===== src/rtl/ripple_down_timer_pkg.sv =====
// ---------------------------------------------------------------------------
// ripple_pkg
// Shared definitions for the ripple down-timer: controller state encoding
// and the default counter width.
// ---------------------------------------------------------------------------
package ripple_pkg;

    localparam int WIDTH_DEFAULT = 8;

    typedef enum logic [1:0] {
        IDLE    = 2'd0,
        RUN     = 2'd1,
        EXPIRED = 2'd2
    } state_e;

endpackage


===== src/rtl/ripple_down_timer_prescaler.sv =====
// ---------------------------------------------------------------------------
// ripple_prescaler
// Divides enabled cycles by DIV: tick is asserted on every DIV-th cycle in
// which en is high. The phase holds while en is low, and clr returns it to 0.
// Ports:
//   clock - rising-edge clock
//   reset - asynchronous active-low reset
//   clr   - synchronous phase clear (has priority over en)
//   en    - advance enable
//   tick  - combinational, high when en=1 and the phase is DIV-1
// ---------------------------------------------------------------------------
module ripple_prescaler #(
    parameter int DIV = 1
) (
    input  logic clock,
    input  logic reset,
    input  logic clr,
    input  logic en,
    output logic tick
);

    // A one-bit counter that never leaves 0 is kept for DIV=1, so the
    // declaration stays legal.
    localparam int            PW   = (DIV > 1) ? $clog2(DIV) : 1;
    localparam logic [PW-1:0] LAST = PW'(DIV - 1);

    logic [PW-1:0] cnt_q, cnt_d;

    assign tick = en && (cnt_q == LAST);

    always_comb begin
        cnt_d = cnt_q;
        if (clr) begin
            cnt_d = '0;
        end else if (tick) begin
            cnt_d = '0;
        end else if (en) begin
            cnt_d = cnt_q + PW'(1);
        end
    end

    always_ff @(posedge clock or negedge reset) begin
        if (!reset) begin
            cnt_q <= '0;
        end else begin
            cnt_q <= cnt_d;
        end
    end

endmodule


===== src/rtl/ripple_down_timer.sv =====
// ---------------------------------------------------------------------------
// ripple_down_timer
// Loadable down-counting timer. It counts a programmed value down to zero,
// pulses done, and can auto-reload and continue. One decrement occurs per DIV
// enabled (t=1) cycles. Per-cycle priority is load > start > tick.
// Ports:
//   clock       - rising-edge clock
//   reset       - asynchronous active-low reset
//   t           - count enable (counting pauses while 0)
//   load        - strobe: capture load_val into reload register and count
//   load_val    - reload value
//   start       - strobe: begin / restart countdown
//   auto_reload - reload and keep running on expiry
//   o           - current count (registered)
//   zero        - o == 0 (combinational)
//   running     - controller is in RUN
//   done        - one-cycle registered expiry pulse
// ---------------------------------------------------------------------------
module ripple_down_timer
    import ripple_pkg::*;
#(
    parameter int WIDTH = WIDTH_DEFAULT,
    parameter int DIV   = 1
) (
    input  logic             clock,
    input  logic             reset,
    input  logic             t,
    input  logic             load,
    input  logic [WIDTH-1:0] load_val,
    input  logic             start,
    input  logic             auto_reload,
    output logic [WIDTH-1:0] o,
    output logic             zero,
    output logic             running,
    output logic             done
);

    state_e           state_q, state_d;
    logic [WIDTH-1:0] o_q, o_d;
    logic [WIDTH-1:0] reload_q, reload_d;
    logic             done_q, done_d;
    logic             tick;
    logic             pre_en;
    logic             pre_clr;

    // The prescaler only advances while running and enabled. Any load or
    // start realigns its phase, so a restart always gets a full DIV period.
    assign pre_en  = (state_q == RUN) && t;
    assign pre_clr = load || start;

    ripple_prescaler #(
        .DIV (DIV)
    ) u_prescaler (
        .clock (clock),
        .reset (reset),
        .clr   (pre_clr),
        .en    (pre_en),
        .tick  (tick)
    );

    always_comb begin
        state_d  = state_q;
        o_d      = o_q;
        reload_d = reload_q;
        done_d   = 1'b0;
        if (load) begin
            reload_d = load_val;
            o_d      = load_val;
            state_d  = IDLE;
        end else if (start) begin
            // A tick on the same edge is discarded; start fully owns the edge.
            case (state_q)
                IDLE: begin
                    if (o_q != '0) begin
                        state_d = RUN;
                    end
                end
                RUN: begin
                    o_d = reload_q;
                end
                EXPIRED: begin
                    if (reload_q != '0) begin
                        o_d     = reload_q;
                        state_d = RUN;
                    end
                end
                default: state_d = IDLE;
            endcase
        end else if (tick) begin
            if (o_q > WIDTH'(1)) begin
                o_d = o_q - WIDTH'(1);
            end else if (o_q == WIDTH'(1)) begin
                done_d = 1'b1;
                if (auto_reload && (reload_q != '0)) begin
                    o_d = reload_q;
                end else begin
                    o_d     = '0;
                    state_d = EXPIRED;
                end
            end else begin
                // Never decrement through zero.
                state_d = EXPIRED;
            end
        end
    end

    always_ff @(posedge clock or negedge reset) begin
        if (!reset) begin
            state_q  <= IDLE;
            o_q      <= '0;
            reload_q <= '0;
            done_q   <= 1'b0;
        end else begin
            state_q  <= state_d;
            o_q      <= o_d;
            reload_q <= reload_d;
            done_q   <= done_d;
        end
    end

    assign o       = o_q;
    assign zero    = (o_q == '0);
    assign running = (state_q == RUN);
    assign done    = done_q;

endmodule


===== config.mk =====
export PLATFORM = ihp-sg13g2
export DESIGN_NAME = ripple_down_timer
export DESIGN_NICKNAME = d
export VERILOG_FILES = /design/src/rtl/ripple_down_timer_pkg.sv /design/src/rtl/ripple_down_timer_prescaler.sv /design/src/rtl/ripple_down_timer.sv
export SDC_FILE = /design/constraint.sdc
export NUM_CORES = 1
export LEC_CHECK = 0
export ABC_AREA = 1
export BUFFER_PORTS_ARGS = -buffer_cell sg13g2_buf_1
export CAP_MARGIN = 5
export CORE_AREA = 18 18 84 87
export DETAILED_ROUTE_END_ITERATION = 7
export DIE_AREA = 0 0 102 105
export HOLD_SLACK_MARGIN = 0.06
export PLACE_DENSITY = 0.83
export SLEW_MARGIN = 20
export SYNTH_ARGS = -nofsm -noshare
export SYNTH_HDL_FRONTEND = slang
export SYNTH_SLANG_ARGS = --single-unit

===== constraint.sdc =====
create_clock -name clock -period 1.69 [get_ports clock]
set_clock_uncertainty 0.15 [all_clocks]
set_input_delay 0.0845 -clock clock [delete_from_list [all_inputs] [get_ports clock]]
set_output_delay 0.0845 -clock clock [all_outputs]
set_load 0.05 [all_outputs]

===== ihp-sg13g2_excerpts/config.mk =====
# From ihp-sg13g2/config.mk (excerpt)
# The design's config.mk overrides what is set with ?=.
export DONT_USE_CELLS += \
sg13g2_lgcp_1 \
sg13g2_sighold \
sg13g2_slgcp_1 \
sg13g2_dfrbp_2
export IO_PLACER_V ?= Metal2
export IO_PLACER_H ?= Metal3
export CORE_MARGIN ?= 17.5
export PLACE_DENSITY ?= 0.65
export MIN_ROUTING_LAYER    ?= Metal2
export MAX_ROUTING_LAYER    ?= Metal5

===== ihp-sg13g2_excerpts/tech.lef =====
# From ihp-sg13g2/lef/sg13g2_tech.lef (excerpt)
LAYER Metal1
  TYPE ROUTING ;
  DIRECTION HORIZONTAL ;
  PITCH 0.42 ;
  WIDTH 0.16 ;
END Metal1
LAYER Metal2
  TYPE ROUTING ;
  DIRECTION VERTICAL ;
  PITCH 0.48 ;
  WIDTH 0.20 ;
END Metal2
LAYER Metal3
  TYPE ROUTING ;
  DIRECTION HORIZONTAL ;
  PITCH 0.42 ;
  WIDTH 0.20 ;
END Metal3
LAYER Metal4
  TYPE ROUTING ;
  DIRECTION VERTICAL ;
  PITCH 0.48 ;
  WIDTH 0.20 ;
END Metal4
LAYER Metal5
  TYPE ROUTING ;
  DIRECTION HORIZONTAL ;
  PITCH 0.42 ;
  WIDTH 0.20 ;
END Metal5
# From ihp-sg13g2/lef/sg13g2_stdcell.lef (excerpt)
SITE CoreSite
  CLASS CORE ;
  SIZE 0.48 BY 3.78 ;
END CoreSite

===== ihp-sg13g2_excerpts/setRC.tcl =====
# From ihp-sg13g2/setRC.tcl (excerpt)
# kohm/um and pF/um, for estimates until the routed wires are extracted.
set_layer_rc -layer Metal2 -resistance 2.53519E-03 -capacitance 1.69121E-04
set_layer_rc -layer Metal3 -resistance 1.54329E-03 -capacitance 1.82832E-04
set_layer_rc -layer Metal4 -resistance 6.31424E-04 -capacitance 1.66454E-04
set_layer_rc -layer Metal5 -resistance 6.84051E-04 -capacitance 8.57431E-05
set_wire_rc -signal -resistance 2.07259E-03 -capacitance 1.73072E-04
set_wire_rc -clock -resistance 2.48603E-03 -capacitance 1.44812E-04

===== ihp-sg13g2_excerpts/cells.lib =====
/* An excerpt, not the whole library; the values are those that the flow read. It holds, for a
   selection of cell families, the type with the most total area after synthesis of the first run.
   Some cells of the worst setup path after layout of the first run are included. Delay tables are
   given for some arcs of that path. Other cells, attributes and tables are omitted. */
/* ihp-sg13g2/lib/sg13g2_stdcell_typ_1p20V_25C.lib */
library (sg13g2_stdcell_typ_1p20V_25C) {
  delay_model : table_lookup;
  capacitive_load_unit (1,pf);
  leakage_power_unit : "1pW";
  time_unit : "1ns";
  voltage_unit : "1V";
  nom_temperature : 25;
  nom_voltage : 1.2;
  operating_conditions (sg13g2_stdcell_typ_1p20V_25C) {
    process : 1;
    temperature : 25;
    voltage : 1.2;
  }
  lu_table_template (TIMING_DELAY_7x7ds1) {
    variable_1 : input_net_transition;
    variable_2 : total_output_net_capacitance;
  }
  cell (sg13g2_buf_1) {
    area : 7.2576;
    pin (X) {
      direction : "output";
      function : "A";
      max_capacitance : 0.3;
      timing () {
        related_pin : "A";
        timing_sense : positive_unate;
        timing_type : combinational;
        cell_fall (TIMING_DELAY_7x7ds1) {
          index_1 ("0.0186, 0.0966, 0.174, 0.3294, 0.6408, 1.263, 2.5074");
          index_2 ("0.001, 0.0234, 0.039, 0.0648, 0.108, 0.18, 0.3");
          values ( \
            "0.0526983, 0.107891, 0.142774, 0.200168, 0.296146, 0.455843, 0.722237", \
            "0.0854813, 0.142136, 0.177085, 0.234525, 0.330515, 0.491617, 0.756459", \
            "0.105421, 0.163464, 0.198522, 0.256115, 0.352066, 0.511884, 0.778005", \
            "0.132725, 0.194589, 0.229552, 0.287209, 0.383192, 0.54323, 0.809102", \
            "0.16867, 0.237272, 0.27227, 0.32979, 0.425438, 0.585066, 0.851331", \
            "0.212305, 0.292907, 0.329177, 0.387075, 0.482603, 0.641712, 0.908017", \
            "0.262584, 0.362418, 0.402889, 0.463657, 0.559591, 0.719389, 0.985341" \
          );
        }
      }
    }
    pin (A) {
      direction : "input";
      capacitance : 0.00226339;
      rise_capacitance : 0.00229273;
      fall_capacitance : 0.00223405;
    }
  }
  cell (sg13g2_dfrbpq_1) {
    area : 48.9888;
    cell_leakage_power : 510.516;
    pin (Q) {
      direction : "output";
      function : "IQ";
      max_capacitance : 0.3;
    }
    pin (CLK) {
      direction : "input";
      capacitance : 0.00276968;
      rise_capacitance : 0.00296935;
      fall_capacitance : 0.00253673;
    }
    pin (D) {
      direction : "input";
      capacitance : 0.00141962;
      rise_capacitance : 0.00140953;
      fall_capacitance : 0.00142972;
    }
    pin (RESET_B) {
      direction : "input";
      capacitance : 0.00508666;
      rise_capacitance : 0.00509659;
      fall_capacitance : 0.00507838;
    }
    ff (IQ,IQN) {
      clear : "RESET_B'";
      clocked_on : "CLK";
      next_state : "D";
    }
  }
  cell (sg13g2_inv_1) {
    area : 5.4432;
    cell_leakage_power : 63.0032;
    pin (Y) {
      direction : "output";
      function : "!(A)";
      max_capacitance : 0.3;
    }
    pin (A) {
      direction : "input";
      capacitance : 0.00286745;
      rise_capacitance : 0.0029192;
      fall_capacitance : 0.00281571;
    }
  }
  cell (sg13g2_nand2_1) {
    area : 7.2576;
    cell_leakage_power : 81.2456;
    pin (Y) {
      direction : "output";
      function : "!(A*B)";
      max_capacitance : 0.3;
    }
    pin (A) {
      direction : "input";
      capacitance : 0.00288593;
      rise_capacitance : 0.00292764;
      fall_capacitance : 0.00284422;
    }
    pin (B) {
      direction : "input";
      capacitance : 0.00297812;
      rise_capacitance : 0.00309603;
      fall_capacitance : 0.0028602;
    }
  }
  cell (sg13g2_nand3_1) {
    area : 9.072;
    pin (Y) {
      direction : "output";
      function : "!(A*B*C)";
      max_capacitance : 0.3;
      timing () {
        related_pin : "C";
        timing_sense : negative_unate;
        timing_type : combinational;
        cell_fall (TIMING_DELAY_7x7ds1) {
          index_1 ("0.0186, 0.0966, 0.174, 0.3294, 0.6408, 1.263, 2.5074");
          index_2 ("0.001, 0.0234, 0.039, 0.0648, 0.108, 0.18, 0.3");
          values ( \
            "0.0571511, 0.192513, 0.285443, 0.439264, 0.696317, 1.12471, 1.839", \
            "0.0828929, 0.223763, 0.317191, 0.471129, 0.728545, 1.15743, 1.87152", \
            "0.099889, 0.250183, 0.344842, 0.499122, 0.756678, 1.18554, 1.8998", \
            "0.123249, 0.295429, 0.395541, 0.55316, 0.811579, 1.24064, 1.95658", \
            "0.153729, 0.37037, 0.482429, 0.65214, 0.919915, 1.35218, 2.06685", \
            "0.191117, 0.4857, 0.621321, 0.817591, 1.11162, 1.56554, 2.29138", \
            "0.248953, 0.650458, 0.832689, 1.07665, 1.42319, 1.93123, 2.70611" \
          );
        }
      }
    }
    pin (A) {
      direction : "input";
      capacitance : 0.00287977;
      rise_capacitance : 0.00291574;
      fall_capacitance : 0.0028438;
    }
    pin (B) {
      direction : "input";
      capacitance : 0.00300949;
      rise_capacitance : 0.00311491;
      fall_capacitance : 0.00290407;
    }
    pin (C) {
      direction : "input";
      capacitance : 0.00297917;
      rise_capacitance : 0.00310025;
      fall_capacitance : 0.00285809;
    }
  }
  cell (sg13g2_nor2_1) {
    area : 7.2576;
    cell_leakage_power : 82.9235;
    pin (Y) {
      direction : "output";
      function : "!(A+B)";
      max_capacitance : 0.3;
    }
    pin (A) {
      direction : "input";
      capacitance : 0.00304068;
      rise_capacitance : 0.00301218;
      fall_capacitance : 0.00306918;
    }
    pin (B) {
      direction : "input";
      capacitance : 0.00291906;
      rise_capacitance : 0.00299277;
      fall_capacitance : 0.00284534;
    }
  }
  cell (sg13g2_nor2b_1) {
    area : 9.072;
    pin (Y) {
      direction : "output";
      function : "!(A+!B_N)";
      max_capacitance : 0.3;
      timing () {
        related_pin : "A";
        timing_sense : negative_unate;
        timing_type : combinational;
        cell_fall (TIMING_DELAY_7x7ds1) {
          index_1 ("0.0186, 0.0966, 0.174, 0.3294, 0.6408, 1.263, 2.5074");
          index_2 ("0.001, 0.0234, 0.039, 0.0648, 0.108, 0.18, 0.3");
          values ( \
            "0.0218649, 0.0737125, 0.108211, 0.165156, 0.260477, 0.419347, 0.684112", \
            "0.0430792, 0.119788, 0.157283, 0.215415, 0.310776, 0.469645, 0.734273", \
            "0.0544813, 0.15415, 0.198173, 0.261727, 0.359744, 0.518857, 0.783385", \
            "0.0687593, 0.205549, 0.262289, 0.339516, 0.449647, 0.615229, 0.880707", \
            "0.0872191, 0.280762, 0.358065, 0.460062, 0.597672, 0.79008, 1.07372", \
            "0.108967, 0.384378, 0.495463, 0.635317, 0.822715, 1.06855, 1.40809", \
            "0.130693, 0.515384, 0.677396, 0.882971, 1.1426, 1.48354, 1.92662" \
          );
        }
      }
    }
    pin (A) {
      direction : "input";
      capacitance : 0.00292348;
      rise_capacitance : 0.00299738;
      fall_capacitance : 0.00284958;
    }
    pin (B_N) {
      direction : "input";
      capacitance : 0.00226593;
      rise_capacitance : 0.00229613;
      fall_capacitance : 0.00223574;
    }
  }
  cell (sg13g2_o21ai_1) {
    area : 9.072;
    cell_leakage_power : 126.64;
    pin (Y) {
      direction : "output";
      function : "!((A1+A2)*B1)";
      max_capacitance : 0.3;
    }
    pin (A1) {
      direction : "input";
      capacitance : 0.00337155;
      rise_capacitance : 0.00346418;
      fall_capacitance : 0.00327892;
    }
    pin (A2) {
      direction : "input";
      capacitance : 0.0033406;
      rise_capacitance : 0.00352754;
      fall_capacitance : 0.00315366;
    }
    pin (B1) {
      direction : "input";
      capacitance : 0.00320963;
      rise_capacitance : 0.00329962;
      fall_capacitance : 0.00311964;
    }
  }
}

# Use of the excerpt's cells after synthesis of the first run

Cells by type:

| library cell                  | count | area of all instances (µm²) |
|---|---|---|
| dfrbpq_1                      | 20    | 979.8 |
| nand2_1                       | 40    | 290.3 |
| nor2_1                        | 31    | 225.0 |
| o21ai_1                       | 19    | 172.4 |
| nand3_1                       | 12    | 108.9 |
| inv_1                         | 14    | 76.2 |
| nor2b_1                       | 4     | 36.3 |
| buf_1                         | 1     | 7.3 |
| types not in the excerpt (17) | 35    | 406.4 |
| all cells                     | 176   | 2302.4 |

# Cell delays on the worst setup path of the routed design of the first run

With extracted wires. A load is pins plus wire; the timer also models wire resistance, so a delay can differ from the table's value at that load.

Path type: input to register
Input arrival: 0.0845 ns

Arcs:

| library cell  | timing arc | edge in and out | wire delay to the input (ns) | input slew (ns) | fanout | load capacitance (pF) | cell delay (ns) |
|---|---|---|---|---|---|---|---|
| dlygate4sd3_1 | A to X     | fall to fall    | 0.0000                       | 0.0000          | 1      | 0.0051                | 0.3630 |
| buf_1         | A to X     | fall to fall    | 0.0001                       | 0.0427          | 2      | 0.0100                | 0.0852 |
| nor2_1        | B to Y     | fall to rise    | 0.0001                       | 0.0402          | 8      | 0.0357                | 0.2484 |
| buf_1         | A to X     | rise to rise    | 0.0006                       | 0.3034          | 6      | 0.0314                | 0.2195 |
| nand3_1       | C to Y     | rise to fall    | 0.0002                       | 0.1349          | 3      | 0.0153                | 0.1844 |
| nor2b_1       | A to Y     | fall to rise    | 0.0001                       | 0.1505          | 1      | 0.0053                | 0.0977 |
| nor2b_1       | A to Y     | rise to fall    | 0.0000                       | 0.0820          | 1      | 0.0032                | 0.0460 |
| nand2_1       | B to Y     | fall to rise    | 0.0000                       | 0.0292          | 1      | 0.0059                | 0.0445 |
| nand2_1       | A to Y     | rise to fall    | 0.0001                       | 0.0380          | 1      | 0.0050                | 0.0533 |
| nand2_1       | A to Y     | fall to rise    | 0.0000                       | 0.0462          | 1      | 0.0048                | 0.0425 |

Arrival: 1.4702 ns
Data required time: 1.6263 ns
Slack: 0.1561 ns

==> key figures, run 1 <==
Status
  – Outcome: completed

Placed design
  – Gpl congestion: 0.474
  – IO buf count: 24
  – Hpwl dp: 3.36 mm

Clocking
  – H-tree levels: 2
  – Root Buffer: buf_2
  – # Post-CTS Setup Buffers: 0
  – Clock slew at reported path FFs: 60 ps
  – CTS tree: done
  – Max Buffers Root-to-Sink: 2
  – Num CTS Buffers: 5
  – Post-CTS sizing: 0
  – Worst-skew pair later-pin latency: 200 ps
  – CTS sink cnt: 20
  – Hold_buf cts: 13

Worst setup path
  – CP endpoint kind: register
  – FF-to-FF Start: o[4]
  – Internal reg-to-reg setup slack: 240 ps
  – R2r worst-path depth: 11
  – RR Endpoint: o[0]
  – Worst path required time: 1630 ps
  – Crit path launch type: primary input
  – Critical Path AT: 1470 ps
  – CP Max Fanout: 8
  – Critical path class: primary input to register

STA
  – Tcrit/Tclk final: 0.908
  – Worst slew pin tran: 303 ps
  – Fmax: 652 MHz
  – Setup TNS: 0 ps
  – Fin. max-slew vios: 0
  – Final setup viols: 0
  – Max-fanout violation count: 0
  – Fin crit period: 1530 ps
  – RSZ-0062 raised after global routing: false
  – Slew margin rel.: 0.879
  – Fin. Hold Viols: 0

Yosys
  – Mapped Cells: 176
  – Synth Flop Type: dfrbpq_1
  – Synthesized flop and latch total: 20
  – YS warnings: 1
  – Synth cell types: 25
  – Syn_area_per_cell: 13.1 sq um
  – Synth Cell Area: 2300 sq um
  – Sequential fraction of the synthesis area: 0.426
  – Syn Nets: 190

Drt
  – DRT Metal2 WL: 2.50 mm
  – Drt drc: 0
  – WL per Instance: 20.2 um
  – First-pass iteration count of the detailed router: 4
  – Drt initial violations: 76
  – Post-route ant nets: 0
  – Metal3 Wirelength: 1.86 mm
  – DR vias/cell: 5.61
  – Final WL: 4.50 mm
  – Metal4 wire len: 138 um
  – Vias: 1252

Hold path
  – Hold Path Sink: o[7]
  – Hold path startpoint: start
  – Worst Hold Depth: 4
  – Min-delay worst type: primary input to register

Floorplan
  – Core area: 4470 sq um
  – Taps Inserted: 0
  – Num ports: 25
  – Starting Density: 0.515
  – Chip Width: 102 um
  – Core Rows: 18
  – Die Ht: 105 um
  – Die area: 10700 sq um

Global routing
  – GR Overflow Total: 0
  – Number of global-route vias before repair: 1250
  – Global-route wire length before repair: 7.32 mm
  – Total track usage: 0.0627
  – Largest net degree at the start of global routing: 9
  – Antenna violations before repair: 0

Layout
  – Area growth syn-to-layout: 18.8%
  – Final net count: 239
  – Commonest non-fill, non-tap cell in the layout: nand2_1
  – Most frequent cells in the layout: nand2_1 (40), buf_1 (33), nor2_1 (31)
  – Antenna diodes: 0
  – Final design utilization: 0.612
  – Share of post-route cells with drive strength above 1: 0.0807

Pwr
  – Maximum vdd drop: 2.58 mV
  – Leakage: 0.120 uW
  – Pwr Density: 432 nW/um^2

Flow run
  – Max-cap violation count: 0
==> logic make-up after synthesis <==
logic type | Yosys count | share of synthesized area
compound gates | 26 | 0.103
simple gates | 107 | 0.384
flops | 20 | 0.426
mux | 1 | 0.00788
xor+xnor | 2 | 0.0126
buf+inv | 20 | 0.0670
==> flip-flops by register name (all words and copies together), names as in the netlist <==
| signal | flops |
|---|---|
| done | 1 |
| state_q | 2 |
| reload_q | 8 |
| o | 8 |
| u_prescaler.cnt_q | 1 |
==> how the worst max path moves through the flow <==
| stage | startpoint | endpoint | slack (ps) | cells after the start |
|---|---|---|---|---|
| after global placement | o[4] | o[0] | 280 | 11 |
| after global routing | load | o[0] | 70 | 10 |
| after floorplan | o[0] | state_q[0] | 160 | 7 |
| after CTS | load | o[0] | 220 | 10 |
| after detailed placement | o[4] | o[0] | 300 | 11 |
| final | load | o[0] | 160 | 10 |
==> where the power goes <==
group          total, uW  internal, uW  switching, uW
clock                160          58.9            101
sequential           738           699           38.7
combinational        284           103            181
total               1180           861            320
==> area by class of cell <==
| cell class | instances | area (sq um) |
|---|---|---|
| clock buffer | 5 | 45.4 |
| fill | 265 | 1740 |
| inverter | 16 | 90.7 |
| multi-input combinational | 136 | 1170 |
| sequential | 20 | 980 |
| timing repair buffer | 46 | 452 |
==> cell usage after synthesis (2+ instances only) <==
master / instances / area share
nand2_2: 3 / 0.014
o21ai_1: 19 / 0.075
nand3_1: 12 / 0.047
nand2_1: 40 / 0.13
dfrbpq_1: 20 / 0.43
nor2b_1: 4 / 0.016
inv_1: 14 / 0.033
nand2b_1: 2 / 0.0079
buf_8: 2 / 0.020
nor2_1: 31 / 0.098
nor2_2: 5 / 0.024
nand4_1: 4 / 0.019
nor2b_2: 2 / 0.011
a21oi_1: 6 / 0.024
inv_2: 2 / 0.0063
==> through the flow <==
step                      worst slack [ps]  instance area (sq um)  hold slack, ps  power [uW]  std cells
after floorplan                        164                   2300            31.5         945        176
after global placement                 279                   2480             110        1010        205
after detailed placement               298                   2480             116        1010        205
after CTS                              215                   2740            62.0        1180        223
after global routing                  66.2                   2740            62.8        1240        223
final                                  156                   2740            70.8        1180        223
==> per-layer routing <==
metal	track usage	part of all wire	up-vias
Metal3	0.0912	0.41	23
Metal4	0	0.031	0
Metal1	-	-	677
Metal2	0.172	0.56	552
Metal5	0	0	-
==> critical path, stage by stage <==
cell and delay, ps:
dlygate4sd3_1 360, buf_1 90, nor2_1 250, buf_1 220, nand3_1 180, nor2b_1 100, nor2b_1 50, nand2_1 40
nand2_1 50, nand2_1 40
No activity file was read; power rests on OpenSTA's default activity.
==> run 2: changes to the inputs <==
BUFFER_PORTS_ARGS = -buffer_cell sg13g2_buf_2   (was -buffer_cell sg13g2_buf_1)
PLACE_DENSITY = 0.81   (was 0.83)
==> run 2 against run 1 <==
Compared with the run above: wire length up 3.1%; highest routed layer unchanged; power up 1.6%; core utilization up 1.5 points; worst hold slack better by 1.7 ps; largest cell class unchanged.
==> key figures, run 2 (synthesis gave the netlist of run 1 again) <==
STA
  – Worst slew pin tran: 222 ps (-81.2 ps)
  – Fin. Hold Viols: 0 (unchanged)
  – Tcrit/Tclk final: 0.889 (-0.0186)
  – Setup TNS: 0 ps (unchanged)
  – Fin crit period: 1500 ps (-31.4 ps)
  – Fmax: 666 MHz (+2.1%)
  – Final setup viols: 0 (unchanged)
  – Slew margin rel.: 0.911 (+0.0324)
  – Fin. max-slew vios: 0 (unchanged)
  – RSZ-0062 raised after global routing: false
  – Max-fanout violation count: 0 (unchanged)

Worst setup path
  – Crit path launch type: register
  – CP Max Fanout: 7 (-1)
  – Worst path required time: 1620 ps (about the same)
  – Worst path cell trace: nor2_1 -> nand2_1 -> nand2b_2 -> inv_1 -> nand2_1 -> nor3_1 -> dlygate4sd3_1
  – RR Endpoint: done
  – Critical path class: register to register
  – Buf/Inv on CP: 2 (-1)
  – Most used cell, CP: nand2_1
  – Worst setup path startpoint: o[4]
  – Internal reg-to-reg setup slack: 190 ps (-50 ps)
  – FF-to-FF Start: o[4]
  – Critical Path AT: 1440 ps (-30 ps)
  – Critical path's top delay family: simple AND/OR/NAND/NOR gates
  – R2r worst-path depth: 7 (-4)
  – Max stage delay on crit path: 380 ps (+20 ps)
  – CP endpoint kind: register
  – Slowest-stage cell, CP: dlygate4sd3_1

Pwr
  – Maximum vdd drop: 2.60 mV (+0.67%)
  – Pwr Density: 428 nW/um^2 (-0.90%)
  – Switch share: 0.271 (about the same)
  – Net Switching: 325 uW (+1.6%)
  – Sequential cell fraction of total power: 0.615 (-0.010)
  – Int Pwr: 874 uW (+1.6%)
  – Total power: 1200 uW (+1.6%)
  – Leakage: 0.117 uW (-2.6%)
  – Power share of the clock group: 0.133 (-0.002)
  – Logic pwr share: 0.251 (+0.011)

Layout
  – Antenna diodes: 0 (unchanged)
  – Share of post-route cells with drive strength above 1: 0.188 (+0.107)
  – Commonest non-fill, non-tap cell in the layout: nand2_1
  – FILL cells: 255 (-3.8%)
  – Final net count: 240 (+0.42%)
  – Non-Filler Instances: 224 (+0.45%)
  – Most frequent cells in the layout: nand2_1 (40), nor2_1 (31), buf_2 (29)
  – Area growth syn-to-layout: 21.8%

Clocking
  – Worst-skew pair later-pin latency: 200 ps (about the same)
  – Num CTS Buffers: 5 (unchanged)
  – Post-CTS sizing: 0 (unchanged)
  – Clock slew at reported path FFs: 60 ps (about the same)
  – Hold_buf cts: 15 (+2)
  – CTS sink cnt: 20 (unchanged)
  – CTS tree: done
  – # Post-CTS Setup Buffers: 0 (unchanged)
  – H-tree levels: 2 (unchanged)
  – Root Buffer: buf_2
  – Max Buffers Root-to-Sink: 2 (unchanged)

Hold path
  – Worst Hold Depth: 3 (-1)
  – Hold path startpoint: load
  – Min-delay worst type: primary input to register
  – Hold Path Sink: u_prescaler.cnt_q

Drt
  – Metal3 Wirelength: 1.89 mm (+1.7%)
  – Vias: 1317 (+5.2%)
  – Drt initial violations: 147 (+93%)
  – DR vias/cell: 5.88 (+4.7%)
  – DRT Metal2 WL: 2.46 mm (-1.4%)
  – WL per Instance: 20.7 um (+2.6%)
  – First-pass iteration count of the detailed router: 4 (unchanged)
  – Metal4 wire len: 282 um (+100%)
  – Drt drc: 0 (unchanged)
  – Post-route ant nets: 0 (unchanged)
  – Final WL: 4.64 mm (+3.1%)

Floorplan
  – Die Ht: 105 um (unchanged)
  – Core Rows: 18 (unchanged)
  – Num ports: 25 (unchanged)
  – Starting Density: 0.515 (unchanged)
  – Die area: 10700 sq um (unchanged)
  – Chip Width: 102 um (unchanged)
  – Taps Inserted: 0 (unchanged)
  – Core area: 4470 sq um (unchanged)

Placed design
  – Post-Place Cells: 204 (-0.49%)
  – Hpwl dp: 3.56 mm (+5.9%)
  – IO buf count: 24 (unchanged)
  – Gpl congestion: 0.488 (+3.0%)

Global routing
  – GR Overflow Total: 0 (unchanged)
  – Total track usage: 0.0649 (+0.00216)
  – Global-route wire length before repair: 7.66 mm (+4.7%)
  – Number of global-route vias before repair: 1286 (+2.9%)
  – Antenna violations before repair: 0 (unchanged)
  – Largest net degree at the start of global routing: 9 (unchanged)

Status
  – Outcome: completed

Flow run
  – Max-cap violation count: 0 (unchanged)
run 2: per-layer routing:
metal,GRT usage,part of all wire
Metal2,0.182,0.53
Metal5,0,0
Metal4,0.000472,0.061
Metal3,0.0912,0.41
run 2: layout make-up:
type,count,area [sq um],area share
Clock buffer,5,45.4,0.0162
Timing Repair Buffer,47,521,0.186
Inverter,16,90.7,0.0323
Sequential cell,20,980,0.349
Multi-Input combinational cell,136,1170,0.417
run 2: tightest hold or removal path, cell delays in order:
cell and delay (ps):
buf_2 90, nor2_1 110, and3_1 100
run 2: power groups by stage:
stage / registers, uW / logic (uW) / clock network [uW]
after CTS: 737 / 301 / 165
after global routing: 742 / 331 / 179
after detailed placement: 747 / 278 / 0
final: 738 / 302 / 160
after global placement: 745 / 272 / 0
after floorplan: 799 / 146 / 0
run 2: worst max path at each step:
stage                       to  slack, ps  depth (start not counted)
finish                    done        190                          7
global route              done         80                          7
CTS                       done        190                          7
detailed placement        o[0]        320                         11
global placement          o[0]        300                         11
floorplan           state_q[0]        160                          7
run 2: through the flow:
| stage | hold WS (ps) | setup WS (ps) | util | cell area, sq um |
|---|---|---|---|---|
| floorplan | 31.5 | 164 | - | 2300 |
| global placement | 111 | 302 | 0.562 | 2510 |
| detailed placement | 112 | 315 | 0.562 | 2510 |
| CTS | 63.1 | 193 | 0.627 | 2810 |
| global route | 75.1 | 80.8 | 0.627 | 2810 |
| finish | 72.5 | 187 | 0.627 | 2810 |
==> run 3: changes to the inputs <==
PLACE_DENSITY = 0.77   (was 0.81)
==> run 3 against run 2 <==
Compared with the run above: fmax grew 1.7%; register-to-register slack gained 20 ps; first-iteration DRC count shrank 33%; global-route usage is essentially flat; die area is the same; wire length shrank 2.0%; flip-flop and latch count is the same; cell count shrank 0.45%; critical endpoint unchanged.
==> key figures, run 3 (synthesis gave the netlist of run 1 again) <==
Clocking
  – H-tree levels: 2 (unchanged)
  – Post-CTS sizing: 0 (unchanged)
  – Worst-skew pair later-pin latency: 200 ps (about the same)
  – # Post-CTS Setup Buffers: 0 (unchanged)
  – Root Buffer: buf_2
  – Hold_buf cts: 14 (-1)
  – CTS tree: done
  – CTS sink cnt: 20 (unchanged)
  – Clock slew at reported path FFs: 60 ps (about the same)
  – Num CTS Buffers: 5 (unchanged)
  – Max Buffers Root-to-Sink: 2 (unchanged)

Layout
  – Final net count: 239 (-0.42%)
  – Antenna diodes: 0 (unchanged)
  – Area growth syn-to-layout: 21.1%
  – Most frequent cells in the layout: nand2_1 (40), nor2_1 (31), buf_2 (29)
  – Share of post-route cells with drive strength above 1: 0.188 (+0.000841)
  – Commonest non-fill, non-tap cell in the layout: nand2_1

Placed design
  – Hpwl dp: 3.57 mm (+0.36%)
  – Gpl congestion: 0.473 (-3.1%)
  – IO buf count: 24 (unchanged)

Global routing
  – Antenna violations before repair: 0 (unchanged)
  – Largest net degree at the start of global routing: 9 (unchanged)
  – Number of global-route vias before repair: 1320 (+2.6%)
  – Global-route wire length before repair: 7.55 mm (-1.4%)
  – GR Overflow Total: 0 (unchanged)
  – Total track usage: 0.0648 (-0.0000983)

Worst setup path
  – CP Max Fanout: 7 (unchanged)
  – Critical path class: register to register
  – WP depth: 7 (unchanged)
  – R2r worst-path depth: 7 (unchanged)
  – Most used cell, CP: nand2_1
  – Worst path cell trace: nor2_1 -> nand2_1 -> nand2b_2 -> inv_1 -> nand2_1 -> nor3_1 -> dlygate4sd3_1
  – Crit path launch type: register
  – Buf/Inv on CP: 2 (unchanged)
  – Slowest-stage cell, CP: dlygate4sd3_1
  – Worst path required time: 1630 ps (about the same)
  – Critical path's top delay family: simple AND/OR/NAND/NOR gates
  – CP endpoint kind: register
  – Max stage delay on crit path: 390 ps (about the same)
  – Critical Path AT: 1420 ps (-20 ps)
  – Internal reg-to-reg setup slack: 210 ps (+20 ps)

Drt
  – Drt initial violations: 99 (-33%)
  – Vias: 1289 (-2.1%)
  – Drt drc: 0 (unchanged)
  – Final WL: 4.54 mm (-2.0%)
  – Post-route ant nets: 0 (unchanged)
  – DR vias/cell: 5.78 (-1.7%)
  – WL per Instance: 20.4 um (-1.6%)
  – First-pass iteration count of the detailed router: 4 (unchanged)

STA
  – Max-fanout violation count: 0 (unchanged)
  – Fin crit period: 1480 ps (-24.5 ps)
  – Slew margin rel.: 0.910 (-0.00122)
  – Worst slew pin tran: 225 ps (+3.06 ps)
  – RSZ-0062 raised after global routing: false
  – Final setup viols: 0 (unchanged)
  – Fin. max-slew vios: 0 (unchanged)
  – Fin. Hold Viols: 0 (unchanged)
  – Fmax: 677 MHz (+1.7%)
  – Hold Slack: 79.0 ps (+6.50 ps)
  – Tcrit/Tclk final: 0.875 (-0.0145)
  – Setup TNS: 0 ps (unchanged)

Floorplan
  – Starting Density: 0.515 (unchanged)
  – Chip Width: 102 um (unchanged)
  – Taps Inserted: 0 (unchanged)
  – Die Ht: 105 um (unchanged)
  – Die area: 10700 sq um (unchanged)
  – Num ports: 25 (unchanged)
  – Core Rows: 18 (unchanged)
  – Core area: 4470 sq um (unchanged)

Pwr
  – Leakage: 0.123 uW (+5.1%)
  – Pwr Density: 427 nW/um^2 (-0.23%)
  – Maximum vdd drop: 3.86 mV (+49%)

Flow run
  – Max-cap violation count: 0 (unchanged)

Hold path
  – Min-delay worst type: primary input to register
  – Worst Hold Depth: 4 (+1)

Status
  – Outcome: completed
[run 3: cell count changes in the layout (fill, tap and decap cells not counted)]
cell,before,now
dlygate4sd3_1,15,14
[run 3: path summary, 6_finish.rpt]
path / start / endpoint
hold / removal: load / o[1]
hold reg to reg: u_prescaler.cnt_q / u_prescaler.cnt_q
setup reg to reg: o[4] / done
min in group asynchronous: reset / o[0]
setup / recovery: o[4] / done
max in group asynchronous: reset / reload_q[1]
[run 3: metal layers]
layer,vias to the layer above,track usage,wire (um)
Metal1,676,-,-
Metal2,576,0.184,2490
Metal3,35,0.0902,1890
Metal4,2,0,155
Metal5,-,0,4
[run 3: worst reg2reg max path, stage by stage (launching register included)]
cell,delay [ps]
dfrbpq_1,230
nor2_1,110
nand2_1,100
nand2b_2,190
inv_1,50
nand2_1,70
nor3_1,90
dlygate4sd3_1,390
[run 3: power breakdown]
part	switching, uW	total [uW]	internal, uW
combinational	184	298	114
sequential	37.8	737	699
clock	95.9	155	58.7
total	318	1190	872
[run 3: through the flow]
step                      instance area, sq um  setup slack [ps]  total power (uW)  cells  utilization
final                                     2790               212              1190    223        0.623
after global routing                      2790              77.0              1250    223        0.623
after CTS                                 2790               228              1190    223        0.623
after detailed placement                  2510               312              1020    204        0.562
after global placement                    2510               339              1020    204        0.562
after floorplan                           2300               164               945    176            -
[run 3: cell type report]
class                           count  area (sq um)
Timing Repair Buffer               46           504
Clock buffer                        5          45.4
Multi-Input combinational cell    136          1170
Inverter                           16          90.7
Sequential cell                    20           980
Fill cell                         230          1690
